$ cat src/rtl/wb_arb_pkg.sv
// Shared definitions for the two-master Wishbone round-robin arbiter.
// The ST_ABORT state exists only when WB_ARB_TIMEOUT_EN is defined.
package wb_arb_pkg;

  localparam int ADDR_W = 30;
  localparam int DATA_W = 32;
  localparam int SEL_W  = 4;

  // Owner encodings, shared by o_grant and the last_owner register
  localparam logic [1:0] OWNER_NONE = 2'b00;
  localparam logic [1:0] OWNER_A    = 2'b01;
  localparam logic [1:0] OWNER_B    = 2'b10;

  typedef enum logic [1:0] {
    ST_IDLE  = 2'd0,
    ST_GNT_A = 2'd1,
    ST_GNT_B = 2'd2
`ifdef WB_ARB_TIMEOUT_EN
    ,
    ST_ABORT = 2'd3
`endif
  } arb_state_t;

  // Maps an FSM state to the owner it grants; ABORT and IDLE grant nobody
  function automatic logic [1:0] owner_of(arb_state_t s);
    case (s)
      ST_GNT_A: return OWNER_A;
      ST_GNT_B: return OWNER_B;
      default:  return OWNER_NONE;
    endcase
  endfunction

endpackage

$ cat src/rtl/wb_arb_timeout.sv
// Slave-silence watchdog: counts consecutive cycles in which the owner holds
// cyc without receiving ack or err, and flags when TIMEOUT_CYCLES is reached.
module wb_arb_timeout #(
  parameter int TIMEOUT_CYCLES = 255
) (
  input  logic i_clk,
  input  logic i_reset_n,
  input  logic i_run,
  output logic o_expired
);

  localparam int CNT_W = $clog2(TIMEOUT_CYCLES + 1) > 0 ? $clog2(TIMEOUT_CYCLES + 1) : 1;

  logic [CNT_W-1:0] count;

  assign o_expired = (count == CNT_W'(TIMEOUT_CYCLES));

  // Count silent cycles; any response or loss of the grant restarts from zero,
  // and the count holds at the limit until the arbiter leaves the grant
  always_ff @(posedge i_clk or negedge i_reset_n) begin
    if (!i_reset_n) begin
      count <= '0;
    end else if (!i_run) begin
      count <= '0;
    end else if (!o_expired) begin
      count <= count + CNT_W'(1);
    end
  end

endmodule

$ cat src/rtl/wb_rr_arbiter.sv
// Two-master Wishbone round-robin arbiter. A grant is held until the owner
// drops cyc, and an IDLE cycle always separates two owners. Define
// WB_ARB_TIMEOUT_EN to abort a grant whose slave stays silent for
// TIMEOUT_CYCLES cycles (err to the owner, then ABORT until it drops cyc).
module wb_rr_arbiter
  import wb_arb_pkg::*;
#(
  parameter int TIMEOUT_CYCLES = 255
) (
  input  logic              i_clk,
  input  logic              i_reset_n,
  // master A
  input  logic              i_a_wb_cyc,
  input  logic              i_a_wb_stb,
  input  logic              i_a_wb_we,
  input  logic [ADDR_W-1:0] i_a_wb_addr,
  input  logic [DATA_W-1:0] i_a_wb_data,
  input  logic [SEL_W-1:0]  i_a_wb_sel,
  output logic              o_a_wb_stall,
  output logic              o_a_wb_ack,
  output logic              o_a_wb_err,
  output logic [DATA_W-1:0] o_a_wb_data,
  // master B
  input  logic              i_b_wb_cyc,
  input  logic              i_b_wb_stb,
  input  logic              i_b_wb_we,
  input  logic [ADDR_W-1:0] i_b_wb_addr,
  input  logic [DATA_W-1:0] i_b_wb_data,
  input  logic [SEL_W-1:0]  i_b_wb_sel,
  output logic              o_b_wb_stall,
  output logic              o_b_wb_ack,
  output logic              o_b_wb_err,
  output logic [DATA_W-1:0] o_b_wb_data,
  // slave
  output logic              o_wb_cyc,
  output logic              o_wb_stb,
  output logic              o_wb_we,
  output logic [ADDR_W-1:0] o_wb_addr,
  output logic [DATA_W-1:0] o_wb_data,
  output logic [SEL_W-1:0]  o_wb_sel,
  input  logic              i_wb_stall,
  input  logic              i_wb_ack,
  input  logic              i_wb_err,
  input  logic [DATA_W-1:0] i_wb_data,
  output logic [1:0]        o_grant
);

  arb_state_t state, state_nxt;
  logic [1:0] last_owner;
  logic [1:0] grant_q;
  logic       owner_cyc;
  logic       timeout_hit;

  assign owner_cyc = ((state == ST_GNT_A) && i_a_wb_cyc) ||
                     ((state == ST_GNT_B) && i_b_wb_cyc);
  assign o_grant   = grant_q;

`ifdef WB_ARB_TIMEOUT_EN
  logic to_run;
  logic to_expired;

  assign to_run      = owner_cyc && !i_wb_ack && !i_wb_err;
  assign timeout_hit = to_expired && owner_cyc;

  wb_arb_timeout #(
    .TIMEOUT_CYCLES(TIMEOUT_CYCLES)
  ) u_timeout (
    .i_clk     (i_clk),
    .i_reset_n (i_reset_n),
    .i_run     (to_run),
    .o_expired (to_expired)
  );
`else
  // The parameter stays on the interface so both builds share one port map
  logic unused_timeout_cfg;
  assign unused_timeout_cfg = |TIMEOUT_CYCLES;
  assign timeout_hit        = 1'b0;
`endif

  // Next-state selection: round-robin in IDLE, hold while the owner keeps cyc
  always_comb begin
    // NOTE: default first so every path assigns state_nxt and no latch is inferred
    state_nxt = state;
    case (state)
      ST_IDLE: begin
        if (i_a_wb_cyc && i_b_wb_cyc) begin
          state_nxt = (last_owner == OWNER_A) ? ST_GNT_B : ST_GNT_A;
        end else if (i_a_wb_cyc) begin
          state_nxt = ST_GNT_A;
        end else if (i_b_wb_cyc) begin
          state_nxt = ST_GNT_B;
        end
      end
      ST_GNT_A: begin
        if (!i_a_wb_cyc) begin
          state_nxt = ST_IDLE;
`ifdef WB_ARB_TIMEOUT_EN
        end else if (timeout_hit) begin
          state_nxt = ST_ABORT;
`endif
        end
      end
      ST_GNT_B: begin
        if (!i_b_wb_cyc) begin
          state_nxt = ST_IDLE;
`ifdef WB_ARB_TIMEOUT_EN
        end else if (timeout_hit) begin
          state_nxt = ST_ABORT;
`endif
        end
      end
`ifdef WB_ARB_TIMEOUT_EN
      ST_ABORT: begin
        // Wait for the aborted owner to let go before arbitrating again
        if (!((last_owner == OWNER_A) ? i_a_wb_cyc : i_b_wb_cyc)) begin
          state_nxt = ST_IDLE;
        end
      end
`endif
      default: state_nxt = ST_IDLE;
    endcase
  end

  // State, registered grant and round-robin history
  always_ff @(posedge i_clk or negedge i_reset_n) begin
    // NOTE: reset leaves last_owner at B so that A wins the first contest
    if (!i_reset_n) begin
      state      <= ST_IDLE;
      grant_q    <= OWNER_NONE;
      last_owner <= OWNER_B;
    end else begin
      // NOTE: non-blocking assignments keep all registers updating from pre-edge values
      state   <= state_nxt;
      grant_q <= owner_of(state_nxt);
      if (state_nxt != state) begin
        if (state == ST_GNT_A) last_owner <= OWNER_A;
        if (state == ST_GNT_B) last_owner <= OWNER_B;
      end
    end
  end

  // Bus routing: the owner is wired straight to the slave; everyone else is
  // stalled and sees no responses, so stray acks/errs are dropped
  always_comb begin
    o_wb_cyc     = 1'b0;
    o_wb_stb     = 1'b0;
    o_wb_we      = 1'b0;
    o_wb_addr    = '0;
    o_wb_data    = '0;
    o_wb_sel     = '0;
    o_a_wb_stall = 1'b1;
    o_a_wb_ack   = 1'b0;
    o_a_wb_err   = 1'b0;
    o_a_wb_data  = '0;
    o_b_wb_stall = 1'b1;
    o_b_wb_ack   = 1'b0;
    o_b_wb_err   = 1'b0;
    o_b_wb_data  = '0;
    if (timeout_hit) begin
      // Slave side is cut off this cycle; the owner only gets the err pulse
      o_a_wb_err = (state == ST_GNT_A);
      o_b_wb_err = (state == ST_GNT_B);
    end else if (state == ST_GNT_A) begin
      o_wb_cyc     = i_a_wb_cyc;
      o_wb_stb     = i_a_wb_stb;
      o_wb_we      = i_a_wb_we;
      o_wb_addr    = i_a_wb_addr;
      o_wb_data    = i_a_wb_data;
      o_wb_sel     = i_a_wb_sel;
      o_a_wb_stall = i_wb_stall;
      o_a_wb_ack   = i_wb_ack;
      o_a_wb_err   = i_wb_err;
      o_a_wb_data  = i_wb_data;
    end else if (state == ST_GNT_B) begin
      o_wb_cyc     = i_b_wb_cyc;
      o_wb_stb     = i_b_wb_stb;
      o_wb_we      = i_b_wb_we;
      o_wb_addr    = i_b_wb_addr;
      o_wb_data    = i_b_wb_data;
      o_wb_sel     = i_b_wb_sel;
      o_b_wb_stall = i_wb_stall;
      o_b_wb_ack   = i_wb_ack;
      o_b_wb_err   = i_wb_err;
      o_b_wb_data  = i_wb_data;
    end
  end

endmodule

$ cat config.mk
export PLATFORM = ihp-sg13g2
export DESIGN_NAME = wb_rr_arbiter
export DESIGN_NICKNAME = d
export VERILOG_FILES = /design/src/rtl/wb_arb_pkg.sv /design/src/rtl/wb_arb_timeout.sv /design/src/rtl/wb_rr_arbiter.sv
export SDC_FILE = /design/constraint.sdc
export NUM_CORES = 1
export LEC_CHECK = 0
export BUFFER_PORTS_ARGS = -buffer_cell sg13g2_buf_2
export CAP_MARGIN = 30
export CORE_AREA = 30 30 131 124
export CTS_BUF_LIST = sg13g2_buf_2 sg13g2_buf_4 sg13g2_buf_8
export CTS_CLUSTER_SIZE = 6
export DETAILED_ROUTE_END_ITERATION = 10
export DIE_AREA = 0 0 161 154
export PLACE_DENSITY = 0.9
export SLEW_MARGIN = 30
export SYNTH_ARGS = -nofsm -noshare
export SYNTH_HDL_FRONTEND = slang
export SYNTH_HIERARCHICAL = 1
export SYNTH_SLANG_ARGS = --single-unit
$ cat constraint.sdc
create_clock -name i_clk -period 1.36 [get_ports i_clk]
set_clock_uncertainty 0.15 [all_clocks]
set_input_delay 0.34 -clock i_clk [delete_from_list [all_inputs] [get_ports i_clk]]
set_output_delay 0.34 -clock i_clk [all_outputs]
set_load 0.01 [all_outputs]
$ cat ihp-sg13g2_excerpts/config.mk
# From ihp-sg13g2/config.mk (excerpt)
# A value set with ?= is a default, which the design's own settings replace.
export DONT_USE_CELLS += \
sg13g2_lgcp_1 \
sg13g2_sighold \
sg13g2_slgcp_1 \
sg13g2_dfrbp_2
export IO_PLACER_V ?= Metal2
export IO_PLACER_H ?= Metal3
export MIN_ROUTING_LAYER    ?= Metal2
export MAX_ROUTING_LAYER    ?= Metal5
$ cat ihp-sg13g2_excerpts/tech.lef
# From ihp-sg13g2/lef/sg13g2_tech.lef (excerpt)
LAYER Metal1
  TYPE ROUTING ;
  DIRECTION HORIZONTAL ;
  PITCH 0.42 ;
  WIDTH 0.16 ;
END Metal1
LAYER Metal2
  TYPE ROUTING ;
  DIRECTION VERTICAL ;
  PITCH 0.48 ;
  WIDTH 0.20 ;
END Metal2
LAYER Metal3
  TYPE ROUTING ;
  DIRECTION HORIZONTAL ;
  PITCH 0.42 ;
  WIDTH 0.20 ;
END Metal3
LAYER Metal4
  TYPE ROUTING ;
  DIRECTION VERTICAL ;
  PITCH 0.48 ;
  WIDTH 0.20 ;
END Metal4
LAYER Metal5
  TYPE ROUTING ;
  DIRECTION HORIZONTAL ;
  PITCH 0.42 ;
  WIDTH 0.20 ;
END Metal5
# From ihp-sg13g2/lef/sg13g2_stdcell.lef (excerpt)
SITE CoreSite
  CLASS CORE ;
  SIZE 0.48 BY 3.78 ;
END CoreSite
$ cat ihp-sg13g2_excerpts/setRC.tcl
# From ihp-sg13g2/setRC.tcl (excerpt)
# Resistance in kohm and capacitance in pF, per um of wire. Final timing uses extracted values instead.
set_layer_rc -layer Metal2 -resistance 2.53519E-03 -capacitance 1.69121E-04
set_layer_rc -layer Metal3 -resistance 1.54329E-03 -capacitance 1.82832E-04
set_layer_rc -layer Metal4 -resistance 6.31424E-04 -capacitance 1.66454E-04
set_layer_rc -layer Metal5 -resistance 6.84051E-04 -capacitance 8.57431E-05
set_wire_rc -signal -resistance 2.07259E-03 -capacitance 1.73072E-04
set_wire_rc -clock -resistance 2.48603E-03 -capacitance 1.44812E-04
$ cat ihp-sg13g2_excerpts/cells.lib
/* An excerpt, not the whole library; the values are those that the flow read. It holds, for a
   selection of cell families, the type with the most total area after synthesis of the first run.
   It also covers part of the worst setup path after layout of the first run. Some of that path's
   arcs have their delay table, with only the index points near the path's slews and loads. Of an
   arc's conditions, only those that set its delay on the path are kept. Further tables are
   examples, with their first few index points only. Everything else is left out. */
/* ihp-sg13g2/lib/sg13g2_stdcell_typ_1p20V_25C.lib */
library (sg13g2_stdcell_typ_1p20V_25C) {
  delay_model : table_lookup;
  capacitive_load_unit (1,pf);
  leakage_power_unit : "1pW";
  time_unit : "1ns";
  voltage_unit : "1V";
  nom_temperature : 25;
  nom_voltage : 1.2;
  operating_conditions (sg13g2_stdcell_typ_1p20V_25C) {
    process : 1;
    temperature : 25;
    voltage : 1.2;
  }
  power_lut_template (POWER_7x7ds1) {
    variable_1 : input_transition_time;
    variable_2 : total_output_net_capacitance;
  }
  lu_table_template (TIMING_DELAY_7x7ds1) {
    variable_1 : input_net_transition;
    variable_2 : total_output_net_capacitance;
  }
  cell (sg13g2_a22oi_1) {
    area : 10.8486;
    cell_leakage_power : 138.865;
    pin (Y) {
      direction : "output";
      function : "!((A1*A2)+(B1*B2))";
      timing () {
        related_pin : "B2";
        timing_sense : negative_unate;
        timing_type : combinational;
        when : "(A1 * !A2)";
        cell_fall (TIMING_DELAY_7x7ds1) {
          index_1 ("0.0186, 0.0966");
          index_2 ("0.001, 0.0234");
          values ( \
            "0.0346027, 0.128508", \
            "0.0598503, 0.170419" \
          );
        }
      }
      internal_power () {
        related_pin : "B2";
        rise_power (POWER_7x7ds1) {
          index_1 ("0.0186, 0.0966, 0.174");
          index_2 ("0.001, 0.0234");
          values ( \
            "0.00281697, 0.00308297", \
            "0.0025287, 0.00283682", \
            "0.00258575, 0.00281569" \
          );
        }
      }
    }
    pin (A1) {
      direction : "input";
      capacitance : 0.00310361;
      rise_capacitance : 0.00308057;
      fall_capacitance : 0.00312665;
    }
    pin (A2) {
      direction : "input";
      capacitance : 0.00309569;
      rise_capacitance : 0.00314706;
      fall_capacitance : 0.00304433;
    }
    pin (B1) {
      direction : "input";
      capacitance : 0.00303787;
      rise_capacitance : 0.00317505;
      fall_capacitance : 0.0029007;
    }
    pin (B2) {
      direction : "input";
      capacitance : 0.00301539;
      rise_capacitance : 0.00307879;
      fall_capacitance : 0.002952;
    }
  }
  cell (sg13g2_and2_1) {
    area : 9.072;
    cell_leakage_power : 137.61;
    pin (X) {
      direction : "output";
      function : "(A*B)";
    }
    pin (A) {
      direction : "input";
      capacitance : 0.00254256;
      rise_capacitance : 0.00254437;
      fall_capacitance : 0.00254074;
    }
    pin (B) {
      direction : "input";
      capacitance : 0.00253612;
      rise_capacitance : 0.0025895;
      fall_capacitance : 0.00248274;
    }
  }
  cell (sg13g2_buf_16) {
    area : 45.36;
    cell_leakage_power : 1385.39;
    pin (X) {
      direction : "output";
      function : "A";
    }
    pin (A) {
      direction : "input";
      capacitance : 0.0170499;
      rise_capacitance : 0.0173358;
      fall_capacitance : 0.016764;
    }
  }
  cell (sg13g2_buf_2) {
    area : 9.072;
    pin (X) {
      direction : "output";
      function : "A";
      timing () {
        related_pin : "A";
        timing_sense : positive_unate;
        timing_type : combinational;
        cell_rise (TIMING_DELAY_7x7ds1) {
          index_1 ("0.0186, 0.0966");
          index_2 ("0.001, 0.0468");
          values ( \
            "0.0560683, 0.126202", \
            "0.0935084, 0.164723" \
          );
        }
      }
    }
    pin (A) {
      direction : "input";
      capacitance : 0.00261926;
      rise_capacitance : 0.002663;
      fall_capacitance : 0.00257552;
    }
  }
  cell (sg13g2_dfrbpq_1) {
    area : 48.9888;
    cell_leakage_power : 510.516;
    pin (Q) {
      direction : "output";
      function : "IQ";
    }
    pin (CLK) {
      direction : "input";
      capacitance : 0.00276968;
      rise_capacitance : 0.00296935;
      fall_capacitance : 0.00253673;
    }
    pin (D) {
      direction : "input";
      capacitance : 0.00141962;
      rise_capacitance : 0.00140953;
      fall_capacitance : 0.00142972;
    }
    pin (RESET_B) {
      direction : "input";
      capacitance : 0.00508666;
      rise_capacitance : 0.00509659;
      fall_capacitance : 0.00507838;
    }
    ff (IQ,IQN) {
      clear : "RESET_B'";
      clocked_on : "CLK";
      next_state : "D";
    }
  }
  cell (sg13g2_dfrbpq_2) {
    area : 50.8032;
    pin (Q) {
      direction : "output";
      function : "IQ";
      timing () {
        related_pin : "CLK";
        timing_sense : non_unate;
        timing_type : rising_edge;
        cell_rise (TIMING_DELAY_7x7ds1) {
          index_1 ("0.0186, 0.0966");
          index_2 ("0.001, 0.0468");
          values ( \
            "0.167479, 0.239245", \
            "0.205028, 0.276785" \
          );
        }
      }
    }
    pin (CLK) {
      direction : "input";
      capacitance : 0.00277906;
      rise_capacitance : 0.00297907;
      fall_capacitance : 0.00254571;
    }
    pin (D) {
      direction : "input";
      capacitance : 0.00142328;
      rise_capacitance : 0.00141333;
      fall_capacitance : 0.00143324;
    }
    pin (RESET_B) {
      direction : "input";
      capacitance : 0.00513072;
      rise_capacitance : 0.00514108;
      fall_capacitance : 0.00512209;
    }
    ff (IQ,IQN) {
      clear : "RESET_B'";
      clocked_on : "CLK";
      next_state : "D";
    }
  }
  cell (sg13g2_inv_1) {
    area : 5.4432;
    cell_leakage_power : 63.0032;
    pin (Y) {
      direction : "output";
      function : "!(A)";
      timing () {
        related_pin : "A";
        timing_sense : negative_unate;
        timing_type : combinational;
        cell_rise (TIMING_DELAY_7x7ds1) {
          index_1 ("0.0186, 0.0966, 0.174");
          index_2 ("0.001, 0.0234, 0.039");
          values ( \
            "0.0205647, 0.0848969, 0.128137", \
            "0.0398334, 0.127379, 0.172342", \
            "0.0494593, 0.16103, 0.211237" \
          );
        }
      }
    }
    pin (A) {
      direction : "input";
      capacitance : 0.00286745;
      rise_capacitance : 0.0029192;
      fall_capacitance : 0.00281571;
    }
  }
  cell (sg13g2_nor2b_2) {
    area : 12.7008;
    pin (Y) {
      direction : "output";
      function : "!(A+!B_N)";
      timing () {
        related_pin : "B_N";
        timing_sense : positive_unate;
        timing_type : combinational;
        cell_rise (TIMING_DELAY_7x7ds1) {
          index_1 ("0.0186, 0.0966");
          index_2 ("0.001, 0.0468, 0.078");
          values ( \
            "0.0785573, 0.213982, 0.30378", \
            "0.116584, 0.252127, 0.34221" \
          );
        }
      }
    }
    pin (A) {
      direction : "input";
      capacitance : 0.00567165;
      rise_capacitance : 0.00582798;
      fall_capacitance : 0.00551533;
    }
    pin (B_N) {
      direction : "input";
      capacitance : 0.00268047;
      rise_capacitance : 0.00272502;
      fall_capacitance : 0.00263592;
    }
  }
}
# Yosys cells after proc, flatten, opt, wreduce, memory -nomap -nowiden
# Index checks and enable logic that the tools add are counted.
word_totals:
  reg_bits: 6
  out_inout_bits: 141
  elab_cells: 47
classes:
  n_eq_ne: 6
  muxes: 34
  reduce_logical: 4
ops:
  columns: ["op", "n"]
  rows:
  - ["32-bit 2-to-1 mux", 5]
  - ["30-bit 2-to-1 mux", 2]
  - ["2-bit 2-to-1 mux", 8]
  - ["1-bit 2-to-1 mux", 15]
  - ["4-bit 2-to-1 mux", 2]
  - ["2-bit by 1-bit == test with 1-bit output, second input constant", 3]
  - ["2-bit one-hot mux with 3 select lines", 1]
  - ["2-bit == test, second input constant", 2]
  - ["2-bit one-hot mux with 2 select lines", 1]
  - ["2-bit logical NOT", 1]
  - ["2-bit inequality test", 1]
  - ["2-bit AND reduction", 1]
  - ["2-bit nonzero test", 1]
  - ["1-bit logical AND", 1]

# Longest topological paths before layout
# Gate-level depths: netlist of the first run.
depth:
  word_depth: 6
  depth_mapped: 6
  mapped_depth_nobuf: 3

# Worst setup path before layout of the first run
# OpenSTA, ideal clock, no wires.
synth_path:
  path_type: "register to output"
  startpoint: "register, netlist name o_grant[0]"
  endpoint: "output port o_wb_addr[0]"
  t_arrival_ns: 0.738
  path_slack_ns: 0.132
  stages_incl_launch_ff: 7
  path_buffers: 3
  path_cell_list: "dfrbpq_1 > nor2b_2 > buf_8 > buf_16 > buf_16 > a22oi_1 > inv_1"
synth_lines:
  columns: ["element", "line", "text"]
  rows:
  - ["end, declared", "wb_rr_arbiter.sv:38", "output logic [ADDR_W-1:0] o_wb_addr,"]

# Use of the excerpt's cells after synthesis of the first run
synth_cell_usage:
  columns: ["lib_cell", "n", "area_um2"]
  rows:
  - ["a22oi_1", 69, 748.6]
  - ["and2_1", 68, 616.9]
  - ["inv_1", 69, 375.6]
  - ["buf_16", 6, 272.2]
  - ["dfrbpq_1", 4, 196.0]
  - ["buf_2", 6, 54.4]
  - ["nor2b_2", 2, 25.4]
  - ["other types (7)", 28, 406.4]
  - ["all cells", 252, 2695.4]

# Worst setup path after layout of the first run, arc by arc
# With extracted wires. A load is pins plus wire; the timer also models wire resistance, so a delay can differ from the table's value at that load.
layout_path_start:
  path_type: "register to output"
  launch_clk_at_ns: 0.1510
layout_path_arcs:
  columns: ["lib_cell", "arc", "edge_in_out", "wire_delay_in_ns", "input_slew_ns", "fanout", "load_cap_pF", "cell_delay_ns", "out_arrival_ns"]
  rows:
  - ["dfrbpq_2", "CLK->Q", "rise->rise", 0.0000, 0.0266, 3, 0.0141, 0.1918, 0.3428]
  - ["nor2b_2", "B_N->Y", "rise->rise", 0.0002, 0.0420, 2, 0.0128, 0.1249, 0.4679]
  - ["buf_8", "A->X", "rise->rise", 0.0001, 0.0698, 8, 0.0777, 0.1099, 0.5779]
  - ["buf_16", "A->X", "rise->rise", 0.0022, 0.0520, 3, 0.0336, 0.0785, 0.6585]
  - ["buf_16", "A->X", "rise->rise", 0.0002, 0.0236, 8, 0.0407, 0.0661, 0.7249]
  - ["a22oi_1", "B2->Y", "rise->fall", 0.0007, 0.0238, 1, 0.0117, 0.0814, 0.8070]
  - ["inv_1", "A->Y", "fall->rise", 0.0002, 0.0893, 1, 0.0071, 0.0612, 0.8684]
  - ["buf_2", "A->X", "rise->rise", 0.0001, 0.0483, 1, 0.0176, 0.0957, 0.9642]
layout_path_end:
  t_arrival_ns: 0.9645
  t_required_ns: 0.8700
  path_slack_ns: -0.0945

==> results of run 1 <==
final timing paths:
kind,from,to,slack (ns),cells after the start
min in group asynchronous,i_reset_n,o_grant[1],0.24,1
worst max register to register,o_grant[1],o_grant[0],0.49,4
worst min register to register,last_owner[0],last_owner[0],0.19,2
worst max-delay path,o_grant[1],o_wb_addr[10],-0.09,7
worst min-delay path,last_owner[0],last_owner[0],0.19,2
max in group asynchronous,i_reset_n,last_owner[1],0.80,1
layout by cell type (no fill, tap or decap):
| cell | n |
|---|---|
| sg13g2_a21oi_1 | 3 |
| sg13g2_a22oi_1 | 69 |
| sg13g2_and2_1 | 68 |
| sg13g2_buf_1 | 9 |
| sg13g2_buf_16 | 17 |
| sg13g2_buf_2 | 320 |
| sg13g2_buf_4 | 3 |
| sg13g2_buf_8 | 22 |
| sg13g2_dfrbpq_1 | 2 |
| sg13g2_dfrbpq_2 | 2 |
| sg13g2_inv_1 | 69 |
| sg13g2_nand2_1 | 1 |
| sg13g2_nand2b_1 | 4 |
| sg13g2_nor2_1 | 6 |
| sg13g2_nor2b_1 | 2 |
| sg13g2_nor2b_2 | 2 |
cell type report:
type | instances | share of cell area
Multi-Input combinational cell | 155 | 0.238
Inverter | 69 | 0.0587
Clock buffer | 3 | 0.00680
Timing Repair Buffer | 368 | 0.665
Sequential cell | 4 | 0.0312
power breakdown:
| group | switching [mW] | internal (mW) |
|---|---|---|
| Combinational | 0.587 | 0.828 |
| Sequential | 0.0136 | 0.192 |
| Clock | 0.0293 | 0.0799 |
through the flow:
step	power, mW	setup WS, ns	utilization
after floorplan	0.774	0.132	-
after global placement	1.32	0.0656	0.620
after detailed placement	1.35	0.0323	0.620
after CTS	1.54	-0.0744	0.648
after global routing	1.82	-0.142	0.704
final	1.73	-0.0945	0.704
per-layer routing:
metal	routed length [um]	share of wire
Metal5	8	0.00039
Metal4	840	0.041
Metal3	8330	0.40
Metal2	11500	0.56
kinds of logic after synthesis:
kind of cell	share of synthesized area
buffers and inverters	0.362
and+or+nand+nor	0.277
AOI/OAI and AO/OA	0.288
DFF	0.0727
registers in the layout (all words and copies together), names as in the netlist:
register	count
o_grant	2
last_owner	2
what timing repair did:
item | in CTS | in global routing
pin swaps | 2 | 47
gates resized for setup | 24 | 27
setup buffers | 3 | 7
hold endpoints to repair | 0 | 0
setup endpoints to repair | 126 | 131
cloned | 0 | 0
cells in the mapped netlist:
library cell,count,area share
sg13g2_buf_2,6,0.020
sg13g2_nor2b_2,2,0.0094
sg13g2_and2_1,68,0.23
sg13g2_nand2b_1,4,0.013
sg13g2_dfrbpq_1,4,0.073
sg13g2_buf_8,11,0.096
sg13g2_nor2_1,6,0.016
sg13g2_inv_1,69,0.14
sg13g2_a22oi_1,69,0.28
sg13g2_buf_16,6,0.10
sg13g2_nor2b_1,2,0.0067
sg13g2_buf_4,1,0.0054
sg13g2_a21oi_1,3,0.010
sg13g2_nand2_1,1,0.0027
worst reg2reg max path, stage delays in order, from the launching register on:
cell	delay (ns)
sg13g2_dfrbpq_2	0.19
sg13g2_buf_1	0.10
sg13g2_nor2b_1	0.11
sg13g2_buf_1	0.11
sg13g2_nor2b_1	0.09
==> impl_metrics.sql, run 1 <==
INSERT INTO impl_metrics (metric_group, metric, value, unit) VALUES
('setup_path', 'worstPathCellList', 'nor2b_2 -> buf_8 -> buf_16 -> buf_16 -> a22oi_1 -> inv_1 -> buf_2', ''),
('grt', 'busiest_layer', 'Metal2', ''),
('placed_design', 'placed_cell_area', '0.00564', 'mm^2'),
('layout', 'multi_input_logic_area', '0.00153', 'mm^2'),
('layout', 'final_design_area_no_fill', '0.00640', 'mm^2'),
('sta', 'grt_setup_unrepaired', 'yes', ''),
('placed_design', 'dpl.hpwl', '18.6', 'mm'),
('route', 'avgRoutedWirePerCell', '34.6', 'um'),
('clocking', 'worst_skew_pair.late_latency', '0.15', 'ns'),
('sta', 'hold_slack_final', '0.195', 'ns'),
('setup_path', 'end_kind', 'output port', ''),
('route', 'dr.pass1.iters', '4', ''),
('layout', 'area_added_between_synthesis_and_finish', '137', '%'),
('layout', 'antenna_cells_inserted', '0', ''),
('grt', 'first_global_vias', '2793', ''),
('setup_path', 'cp_top_family', 'buffers and inverters', ''),
('placed_design', 'numPlacedInstances', '586', ''),
('run_status', 'outcome', 'finished with violations', ''),
('setup_path', 'criticalPathCategory', 'flop to output port', ''),
('setup_path', 'slowest_delay', '0.19', 'ns'),
('sta', 'layout_worst_path_cycle_share', '1.07', ''),
('layout', 'fillCellCount', '456', ''),
('synth', 'syn_inst', '252', ''),
('layout', 'layout.cells.non_filler', '599', ''),
('sta', 'finalWorstSetupSlack', '-0.0945', 'ns'),
('layout', 'regArea', '200', 'um^2'),
('grt', 'grt_usage', '0.103', ''),
('sta', 'max_fanout_violation_count', '0', ''),
('power_and_ir_drop', 'power.density', '270', 'mW/mm^2'),
('clocking', 'cts_sink_count', '4', ''),
('flow_run', 'cap_viol_max_count', '0', ''),
('synth', 'synth_fp_nets', '427', ''),
('route', 'drt_drc_violations_left', '0', ''),
('synth', 'synth_cell_type_count', '14', ''),
('floorplanning', 'core_area', '0.00910', 'mm^2'),
('clocking', 'cts.clk_slew.worst_paths', '0.03', 'ns'),
('setup_path', 'critical_path.most_common_cell', 'sg13g2_buf_16', ''),
('grt', 'groute.layer.metal3.usage', '0.149', ''),
('floorplanning', 'floorplan.rows', '24', ''),
('layout', 'finish.net_count', '776', ''),
('placed_design', 'routability_congestion', '0.652', ''),
('sta', 'max_slew.worst_pin.slew', '0.132', 'ns'),
('clocking', 'cts_htree_levels', '1', ''),
('route', 'drt_iter0_drc', '197', ''),
('run_status', 'failed_checks', 'negative setup slack', ''),
('setup_path', 'timing.critical_path.arrival', '0.96', 'ns'),
('synth', 'sequential_fraction_of_the_synthesis_area', '0.0727', ''),
('min_path', 'hp-class', 'flop to flop', ''),
('sta', 'timing.final.setup_violations', '120', ''),
('synth', 'synth.ff_latch_count', '4', ''),
('route', 'vias', '3065', ''),
('grt', 'groute.layer.metal2.usage', '0.275', ''),
('grt', 'grt_antenna_before_repair', '0', ''),
('clocking', 'cts_inserted_buffers', '3', ''),
('route', 'route.final.wire_length', '20.7', 'mm'),
('synth', 'netlist_area', '0.00270', 'mm^2'),
('grt', 'grt_start_max_net_pins', '9', ''),
('grt', 'globalRouteOverflowTotal', '0', ''),
('clocking', 'cts_hold_buffers', '0', ''),
('sta', 'finalHoldViolCount', '0', ''),
('setup_path', 'critPathMaxFanout', '8', ''),
('route', 'route.antenna.remaining_nets', '0', ''),
('grt', 'grt.metal4_usage', '0.00163', ''),
('synth', 'ys.warnings.count', '3', ''),
('setup_path', 'critPathRequiredTime', '0.87', 'ns'),
('sta', 'drv_slew', '0', ''),
('clocking', 'ctsLongestPathBuffers', '2', ''),
('floorplanning', 'floorplan.die_area', '0.0248', 'mm^2'),
('floorplanning', 'tap_cell_count', '0', ''),
('sta', 'fmax_achieved', '688', 'MHz'),
('route', 'vias_per_cell', '5.12', '');
Power figures use the tool's default switching activity.
==> inputs of run 2 (changes only) <==
- SETUP_SLACK_MARGIN: not set -> 0.5
==> impl_metrics.sql, run 2 (synthesis gave the netlist of run 1 again) <==
INSERT INTO impl_metrics (metric_group, metric, value, unit) VALUES
('run_status', 'outcome', 'finished with violations', ''),
('run_status', 'failed_checks', 'negative setup slack', ''),
('flow_run', 'cap_viol_max_count', '0', ''),
('route', 'vias_per_cell', '4.94', ''),
('power_and_ir_drop', 'p_int', '1.07', 'mW'),
('route', 'avgRoutedWirePerCell', '33.4', 'um'),
('clocking', 'cts_sink_count', '4', ''),
('floorplanning', 'floorplan.rows', '24', ''),
('sta', 'hold_slack_final', '0.177', 'ns'),
('clocking', 'cts_hold_buffers', '0', ''),
('route', 'metal2_length', '10.4', 'mm'),
('placed_design', 'routability_congestion', '0.653', ''),
('sta', 'setup_tns', '-6.13', 'ns'),
('min_path', 'hp-class', 'flop to flop', ''),
('power_and_ir_drop', 'proportion_of_power_drawn_by_combinational_gates', '0.805', ''),
('layout', 'layout-drive-gt1-share', '0.619', ''),
('layout', 'area_added_between_synthesis_and_finish', '141', '%'),
('setup_path', 'crit_path_start_kind', 'flop', ''),
('setup_path', 'end_kind', 'output port', ''),
('sta', 'max_slew.worst_pin.slew', '0.116', 'ns'),
('setup_path', 'timing.rr.end', 'o_grant[0]', ''),
('route', 'drt_iter0_drc', '203', ''),
('placed_design', 'port_buffers', '315', ''),
('sta', 'drv_slew', '0', ''),
('floorplanning', 'core_area', '0.00910', 'mm^2'),
('grt', 'grt_usage', '0.103', ''),
('route', 'route.final.wire_length', '20.3', 'mm'),
('power_and_ir_drop', 'power.density', '263', 'mW/mm^2'),
('route', 'drt_drc_violations_left', '0', ''),
('sta', 'max_fanout_violation_count', '0', ''),
('clocking', 'worst_skew_pair.late_latency', '0.16', 'ns'),
('clocking', 'cts_tree', 'done', ''),
('route', 'route.antenna.remaining_nets', '0', ''),
('grt', 'first_global_vias', '2865', ''),
('min_path', 'min_to', 'last_owner[1]', ''),
('setup_path', 'critPathRequiredTime', '0.87', 'ns'),
('setup_path', 'timing.critical_path.arrival', '0.95', 'ns'),
('power_and_ir_drop', 'worst_case_vdd_ir_drop', '2.41', 'mV'),
('layout', 'final_design_area_no_fill', '0.00649', 'mm^2'),
('setup_path', 'criticalPathCategory', 'flop to output port', ''),
('sta', 'finalWorstSetupSlack', '-0.0839', 'ns'),
('layout', 'finish.net_count', '785', ''),
('route', 'dr.pass1.iters', '4', ''),
('clocking', 'clockRootBuffer', 'sg13g2_buf_4', ''),
('power_and_ir_drop', 'seq_power_share', '0.120', ''),
('placed_design', 'dpl.hpwl', '18.1', 'mm'),
('floorplanning', 'floorplan.die_area', '0.0248', 'mm^2'),
('min_path', 'launch_point_of_the_worst_hold_path', 'last_owner[1]', ''),
('setup_path', 'critical_path.reg2reg.startpoint', 'o_grant[1]', ''),
('power_and_ir_drop', 'net-switching-power', '0.635', 'mW'),
('route', 'wl_metal4', '615', 'um'),
('sta', 'post-route-min-period', '1.44', 'ns'),
('floorplanning', 'initial_core_util', '0.296', ''),
('sta', 'slew_headroom', '0.954', ''),
('power_and_ir_drop', 'power.leakage', '249', 'nW'),
('power_and_ir_drop', 'power.share.switching', '0.371', ''),
('sta', 'grt_setup_unrepaired', 'yes', ''),
('sta', 'finalHoldViolCount', '0', ''),
('sta', 'fmax_achieved', '693', 'MHz'),
('clocking', 'cts.clk_slew.worst_paths', '0.03', 'ns'),
('route', 'vias', '3008', ''),
('power_and_ir_drop', 'total_power_draw', '1.71', 'mW'),
('floorplanning', 'die_width', '161', 'um'),
('sta', 'layout_worst_path_cycle_share', '1.06', ''),
('floorplanning', 'height_of_the_die', '154', 'um'),
('setup_path', 'reg2reg_slack', '0.49', 'ns'),
('grt', 'grt_start_max_net_pins', '9', ''),
('grt', 'grt_antenna_before_repair', '0', ''),
('floorplanning', 'tap_cell_count', '0', ''),
('layout', 'layout.cells.most_common', 'sg13g2_buf_2', ''),
('placed_design', 'placed_cell_area', '0.00556', 'mm^2'),
('setup_path', 'critPathMaxFanout', '8', ''),
('sta', 'timing.final.setup_violations', '129', ''),
('clocking', 'cts_htree_levels', '1', ''),
('layout', 'antenna_cells_inserted', '0', ''),
('layout', 'layout.cells.most_common_list', '320 x sg13g2_buf_2, 69 x sg13g2_a22oi_1, 68 x sg13g2_and2_1, 68 x sg13g2_inv_1, 28 x sg13g2_buf_8', ''),
('min_path', 'hold_path_depth', '2', ''),
('grt', 'first_pass_grt_wire_length', '26.6', 'mm'),
('clocking', 'ctsLongestPathBuffers', '2', ''),
('grt', 'globalRouteOverflowTotal', '0', ''),
('placed_design', 'setup_slack_placement', '0.0243', 'ns'),
('clocking', 'cts_inserted_buffers', '3', ''),
('route', 'dr_wl_metal3', '9.31', 'mm'),
('floorplanning', 'io_pins', '316', ''),
('setup_path', 'timing.reg2reg.worst_path_depth', '5', ''),
('power_and_ir_drop', 'clkPwrFrac', '0.075', '');
-- run 2: changes by cell type in the layout (fill, tap and decap cells not counted), sizes merged --
cell  delta
buf     +10
-- run 2: worst max-delay path, stage by stage, from the launching register on --
cell             delay, ns
sg13g2_dfrbpq_2       0.20
sg13g2_nor2b_2        0.12
sg13g2_buf_8          0.12
sg13g2_buf_16         0.09
sg13g2_buf_1          0.06
sg13g2_a22oi_1        0.06
sg13g2_inv_1          0.05
sg13g2_buf_2          0.09
-- run 2: through the flow --
stage,instances,utilization
CTS,606,0.693
detailed placement,590,0.611
global route,609,0.713
finish,609,0.713
global placement,590,0.611
floorplan,252,-
-- run 2: timing repair --
item,CTS,global route
gates resized for setup,53,20
setup buffers,12,3
setup endpoints to repair,141,145
pin swaps,48,11
-- run 2: power by group through the flow --
stage               clock [mW]  combinational (mW)  sequential [mW]
floorplan                    0               0.588            0.205
detailed placement           0                1.10            0.207
global placement             0                1.07            0.206
global route             0.136                1.46            0.206
finish                   0.128                1.38            0.204
CTS                      0.129                1.31            0.202
-- run 2: how the worst max path moves through the flow --
stage / cells after the start / endpoint / from
finish: 7 / o_wb_data[0] / o_grant[1]
global route: 7 / o_wb_data[0] / o_grant[1]
CTS: 7 / o_wb_data[19] / o_grant[0]
detailed placement: 7 / o_wb_data[19] / o_grant[0]
global placement: 7 / o_wb_addr[19] / o_grant[0]
floorplan: 6 / o_wb_addr[0] / o_grant[0]
-- run 2: area by class of cell --
class	instances	area, um^2
Timing Repair Buffer	377	4310
Fill cell	448	2610
Inverter	69	377
Sequential cell	4	200
Multi-Input combinational cell	155	1550
Clock buffer	4	52.6
-- run 2: layer usage --
metal / vias up / global-route usage / share of wire
Metal5: - / 0 / 0
Metal4: 0 / 0 / 0.030
Metal3: 117 / 0.165 / 0.46
Metal2: 1363 / 0.255 / 0.51
Metal1: 1528 / - / -
==> inputs of run 3 (changes only) <==
- CTS_BUF_LIST: sg13g2_buf_2 sg13g2_buf_4 sg13g2_buf_8 -> sg13g2_buf_4 sg13g2_buf_8
- SYNTH_HIERARCHICAL: 1 -> not set
==> impl_metrics.sql, run 3 <==
INSERT INTO impl_metrics (metric_group, metric, value, unit) VALUES
('run_status', 'outcome', 'finished with violations', ''),
('synth', 'synth_top_cell_area_share', '0.278', ''),
('grt', 'grt_antenna_before_repair', '0', ''),
('synth', 'synth_fp_nets', '427', ''),
('synth', 'ys.warnings.count', '1', ''),
('setup_path', 'criticalPathCategory', 'flop to output port', ''),
('route', 'route.final.wire_length', '20.3', 'mm'),
('placed_design', 'dpl.hpwl', '18.1', 'mm'),
('sta', 'finalHoldViolCount', '0', ''),
('synth', 'syn_inst', '252', ''),
('grt', 'globalRouteOverflowTotal', '0', ''),
('clocking', 'ctsLongestPathBuffers', '2', ''),
('clocking', 'cts_inserted_buffers', '3', ''),
('layout', 'final_design_area_no_fill', '0.00649', 'mm^2'),
('clocking', 'cts_sink_count', '4', ''),
('synth', 'post-synth-top-area-cell', 'sg13g2_a22oi_1', ''),
('route', 'route.antenna.remaining_nets', '0', ''),
('layout', 'area_added_between_synthesis_and_finish', '140', '%'),
('run_status', 'failed_checks', 'negative setup slack', ''),
('clocking', 'cts_hold_buffers', '0', ''),
('synth', 'synth.cells.most_frequent', '69 x sg13g2_a22oi_1, 69 x sg13g2_inv_1, 68 x sg13g2_and2_1', ''),
('synth', 'largest_family_of_logic_cells_by_synthesized_area', 'buffers and inverters', ''),
('setup_path', 'end_kind', 'output port', ''),
('sta', 'timing.final.setup_violations', '129', ''),
('clocking', 'cts.clk_slew.worst_paths', '0.03', 'ns'),
('synth', 'ys_top_cells_by_area', 'sg13g2_a22oi_1 28%, sg13g2_and2_1 23%, sg13g2_inv_1 14%', ''),
('route', 'vias', '3008', ''),
('clocking', 'worst_skew_pair.late_latency', '0.16', 'ns'),
('sta', 'setup_tns', '-6.12', 'ns'),
('layout', 'layout.cells.most_common_list', '319 x sg13g2_buf_2, 69 x sg13g2_a22oi_1, 69 x sg13g2_inv_1', ''),
('sta', 'slew_headroom', '0.954', ''),
('floorplanning', 'height_of_the_die', '154', 'um'),
('power_and_ir_drop', 'power.density', '262', 'mW/mm^2'),
('route', 'avgRoutedWirePerCell', '33.4', 'um'),
('synth', 'syn_avg_cell_area', '10.7', 'um^2'),
('sta', 'hold_slack_final', '0.176', 'ns'),
('grt', 'first_global_vias', '2865', ''),
('setup_path', 'critPathMaxFanout', '8', ''),
('synth', 'synth.ff_latch_count', '4', ''),
('floorplanning', 'floorplan.die_area', '0.0248', 'mm^2'),
('route', 'drt_iter0_drc', '202', ''),
('power_and_ir_drop', 'worst_case_vdd_ir_drop', '2.41', 'mV'),
('floorplanning', 'tap_cell_count', '0', ''),
('power_and_ir_drop', 'power.leakage', '248', 'nW'),
('sta', 'fmax_achieved', '693', 'MHz'),
('layout', 'finish.net_count', '785', ''),
('route', 'drt_drc_violations_left', '0', ''),
('sta', 'finalWorstSetupSlack', '-0.0837', 'ns'),
('grt', 'first_pass_grt_wire_length', '26.6', 'mm'),
('sta', 'post-route-min-period', '1.44', 'ns'),
('placed_design', 'placed_cell_area', '0.00556', 'mm^2'),
('synth', 'sequential_fraction_of_the_synthesis_area', '0.0727', ''),
('min_path', 'hp-class', 'flop to flop', ''),
('sta', 'max_slew.worst_pin.slew', '0.116', 'ns'),
('floorplanning', 'core_area', '0.00910', 'mm^2'),
('route', 'vias_per_cell', '4.94', ''),
('placed_design', 'routability_congestion', '0.653', ''),
('floorplanning', 'floorplan.rows', '24', ''),
('synth', 'synth_cell_type_count', '14', ''),
('sta', 'drv_slew', '0', ''),
('clocking', 'clockRootBuffer', 'sg13g2_buf_4', ''),
('clocking', 'cts_htree_levels', '1', ''),
('clocking', 'cts_tree', 'done', ''),
('sta', 'max_fanout_violation_count', '0', ''),
('setup_path', 'critPathRequiredTime', '0.87', 'ns'),
('synth', 'synthMuxAreaShare', '0', ''),
('flow_run', 'cap_viol_max_count', '0', ''),
('synth', 'synth_xor_area_frac', '0', ''),
('floorplanning', 'initial_core_util', '0.296', ''),
('route', 'dr.pass1.iters', '4', ''),
('layout', 'layout-drive-gt1-share', '0.617', ''),
('layout', 'multi_input_logic_area', '0.00155', 'mm^2'),
('setup_path', 'crit_path_start_kind', 'flop', ''),
('layout', 'fillCellCount', '449', ''),
('synth', 'synthSimpleGateAreaFrac', '0.277', ''),
('floorplanning', 'die_width', '161', 'um'),
('setup_path', 'timing.critical_path.arrival', '0.95', 'ns'),
('synth', 'synthFlopType', 'sg13g2_dfrbpq_1', ''),
('grt', 'grt_start_max_net_pins', '9', ''),
('layout', 'layout.cells.most_common', 'sg13g2_buf_2', ''),
('layout', 'antenna_cells_inserted', '0', ''),
('placed_design', 'port_buffers', '315', ''),
('synth', 'netlist_area', '0.00270', 'mm^2'),
('synth', 'compound_cell_area_share_of_the_yosys_netlist', '0.288', ''),
('layout', 'regArea', '200', 'um^2'),
('floorplanning', 'io_pins', '316', ''),
('grt', 'grt_usage', '0.103', ''),
('sta', 'grt_setup_unrepaired', 'yes', ''),
('sta', 'layout_worst_path_cycle_share', '1.06', '');
==> run 3: cell count changes in the layout (fill, tap and decap cells not counted), sizes merged <==
cell | previous run | this run
inv | 69 | 70
buf | 381 | 380
==> run 3: cells by family (layout without fill, tap and decap cells) <==
| family | after synthesis | count (layout) |
|---|---|---|
| flops | 4 | 4 |
| buf+inv | 93 | 450 |
| compound gates | 72 | 72 |
| simple gates | 83 | 83 |
==> run 3: where the power goes <==
group          internal, mW  total (mW)  switching, mW
clock                0.0823       0.117         0.0344
combinational         0.788        1.38          0.588
sequential            0.192       0.204         0.0125
total                  1.06        1.70          0.635
==> run 3: repair_timing <==
item                                   CTS  global route
pin swaps                               48            11
setup endpoints to repair              141           145
setup buffers                           12             3
resized for setup                       53            20
endpoints found under the hold margin    0             0
==> run 3: worst max-delay path: stages (launching register included) <==
cell and delay, ns:
sg13g2_dfrbpq_2 0.20, sg13g2_nor2b_2 0.12, sg13g2_buf_8 0.12, sg13g2_buf_16 0.09, sg13g2_buf_1 0.06, sg13g2_a22oi_1 0.06, sg13g2_inv_1 0.05, sg13g2_buf_2 0.09
==> run 3: worst paths after layout <==
kind	cells after the start	endpoint	start	slack, ns
setup / recovery	7	o_wb_data[0]	o_grant[1]	-0.08
hold / removal	2	last_owner[1]	last_owner[1]	0.18
setup reg to reg	5	o_grant[0]	o_grant[1]	0.49
hold reg to reg	2	last_owner[1]	last_owner[1]	0.18
max in group asynchronous	1	o_grant[0]	i_reset_n	0.81
min in group asynchronous	1	last_owner[0]	i_reset_n	0.23
==> run 3: final cells by class <==
cell class | instances | share of cell area
sequential | 4 | 0.0308
multi-input combinational | 155 | 0.239
clock inverter | 1 | 0.000839
inverter | 69 | 0.0582
timing repair buffer | 377 | 0.665
clock buffer | 3 | 0.00671
==> run 3: routing by layer <==
metal	vias up	track usage	wire length, um
Metal5	-	0	0
Metal3	123	0.165	9300
Metal1	1528	-	-
Metal2	1357	0.255	10400
Metal4	0	0	611
==> run 3: stage by stage <==
step | power, mW | cells | utilization | setup WS (ns)
6_report | 1.70 | 609 | 0.713 | -0.0837
5_1_grt | 1.79 | 609 | 0.713 | -0.142
4_1_cts | 1.63 | 606 | 0.693 | -0.0848
3_5_place_dp | 1.31 | 590 | 0.611 | 0.0243
3_3_place_gp | 1.28 | 590 | 0.611 | 0.0589
2_1_floorplan | 0.793 | 252 | - | 0.188
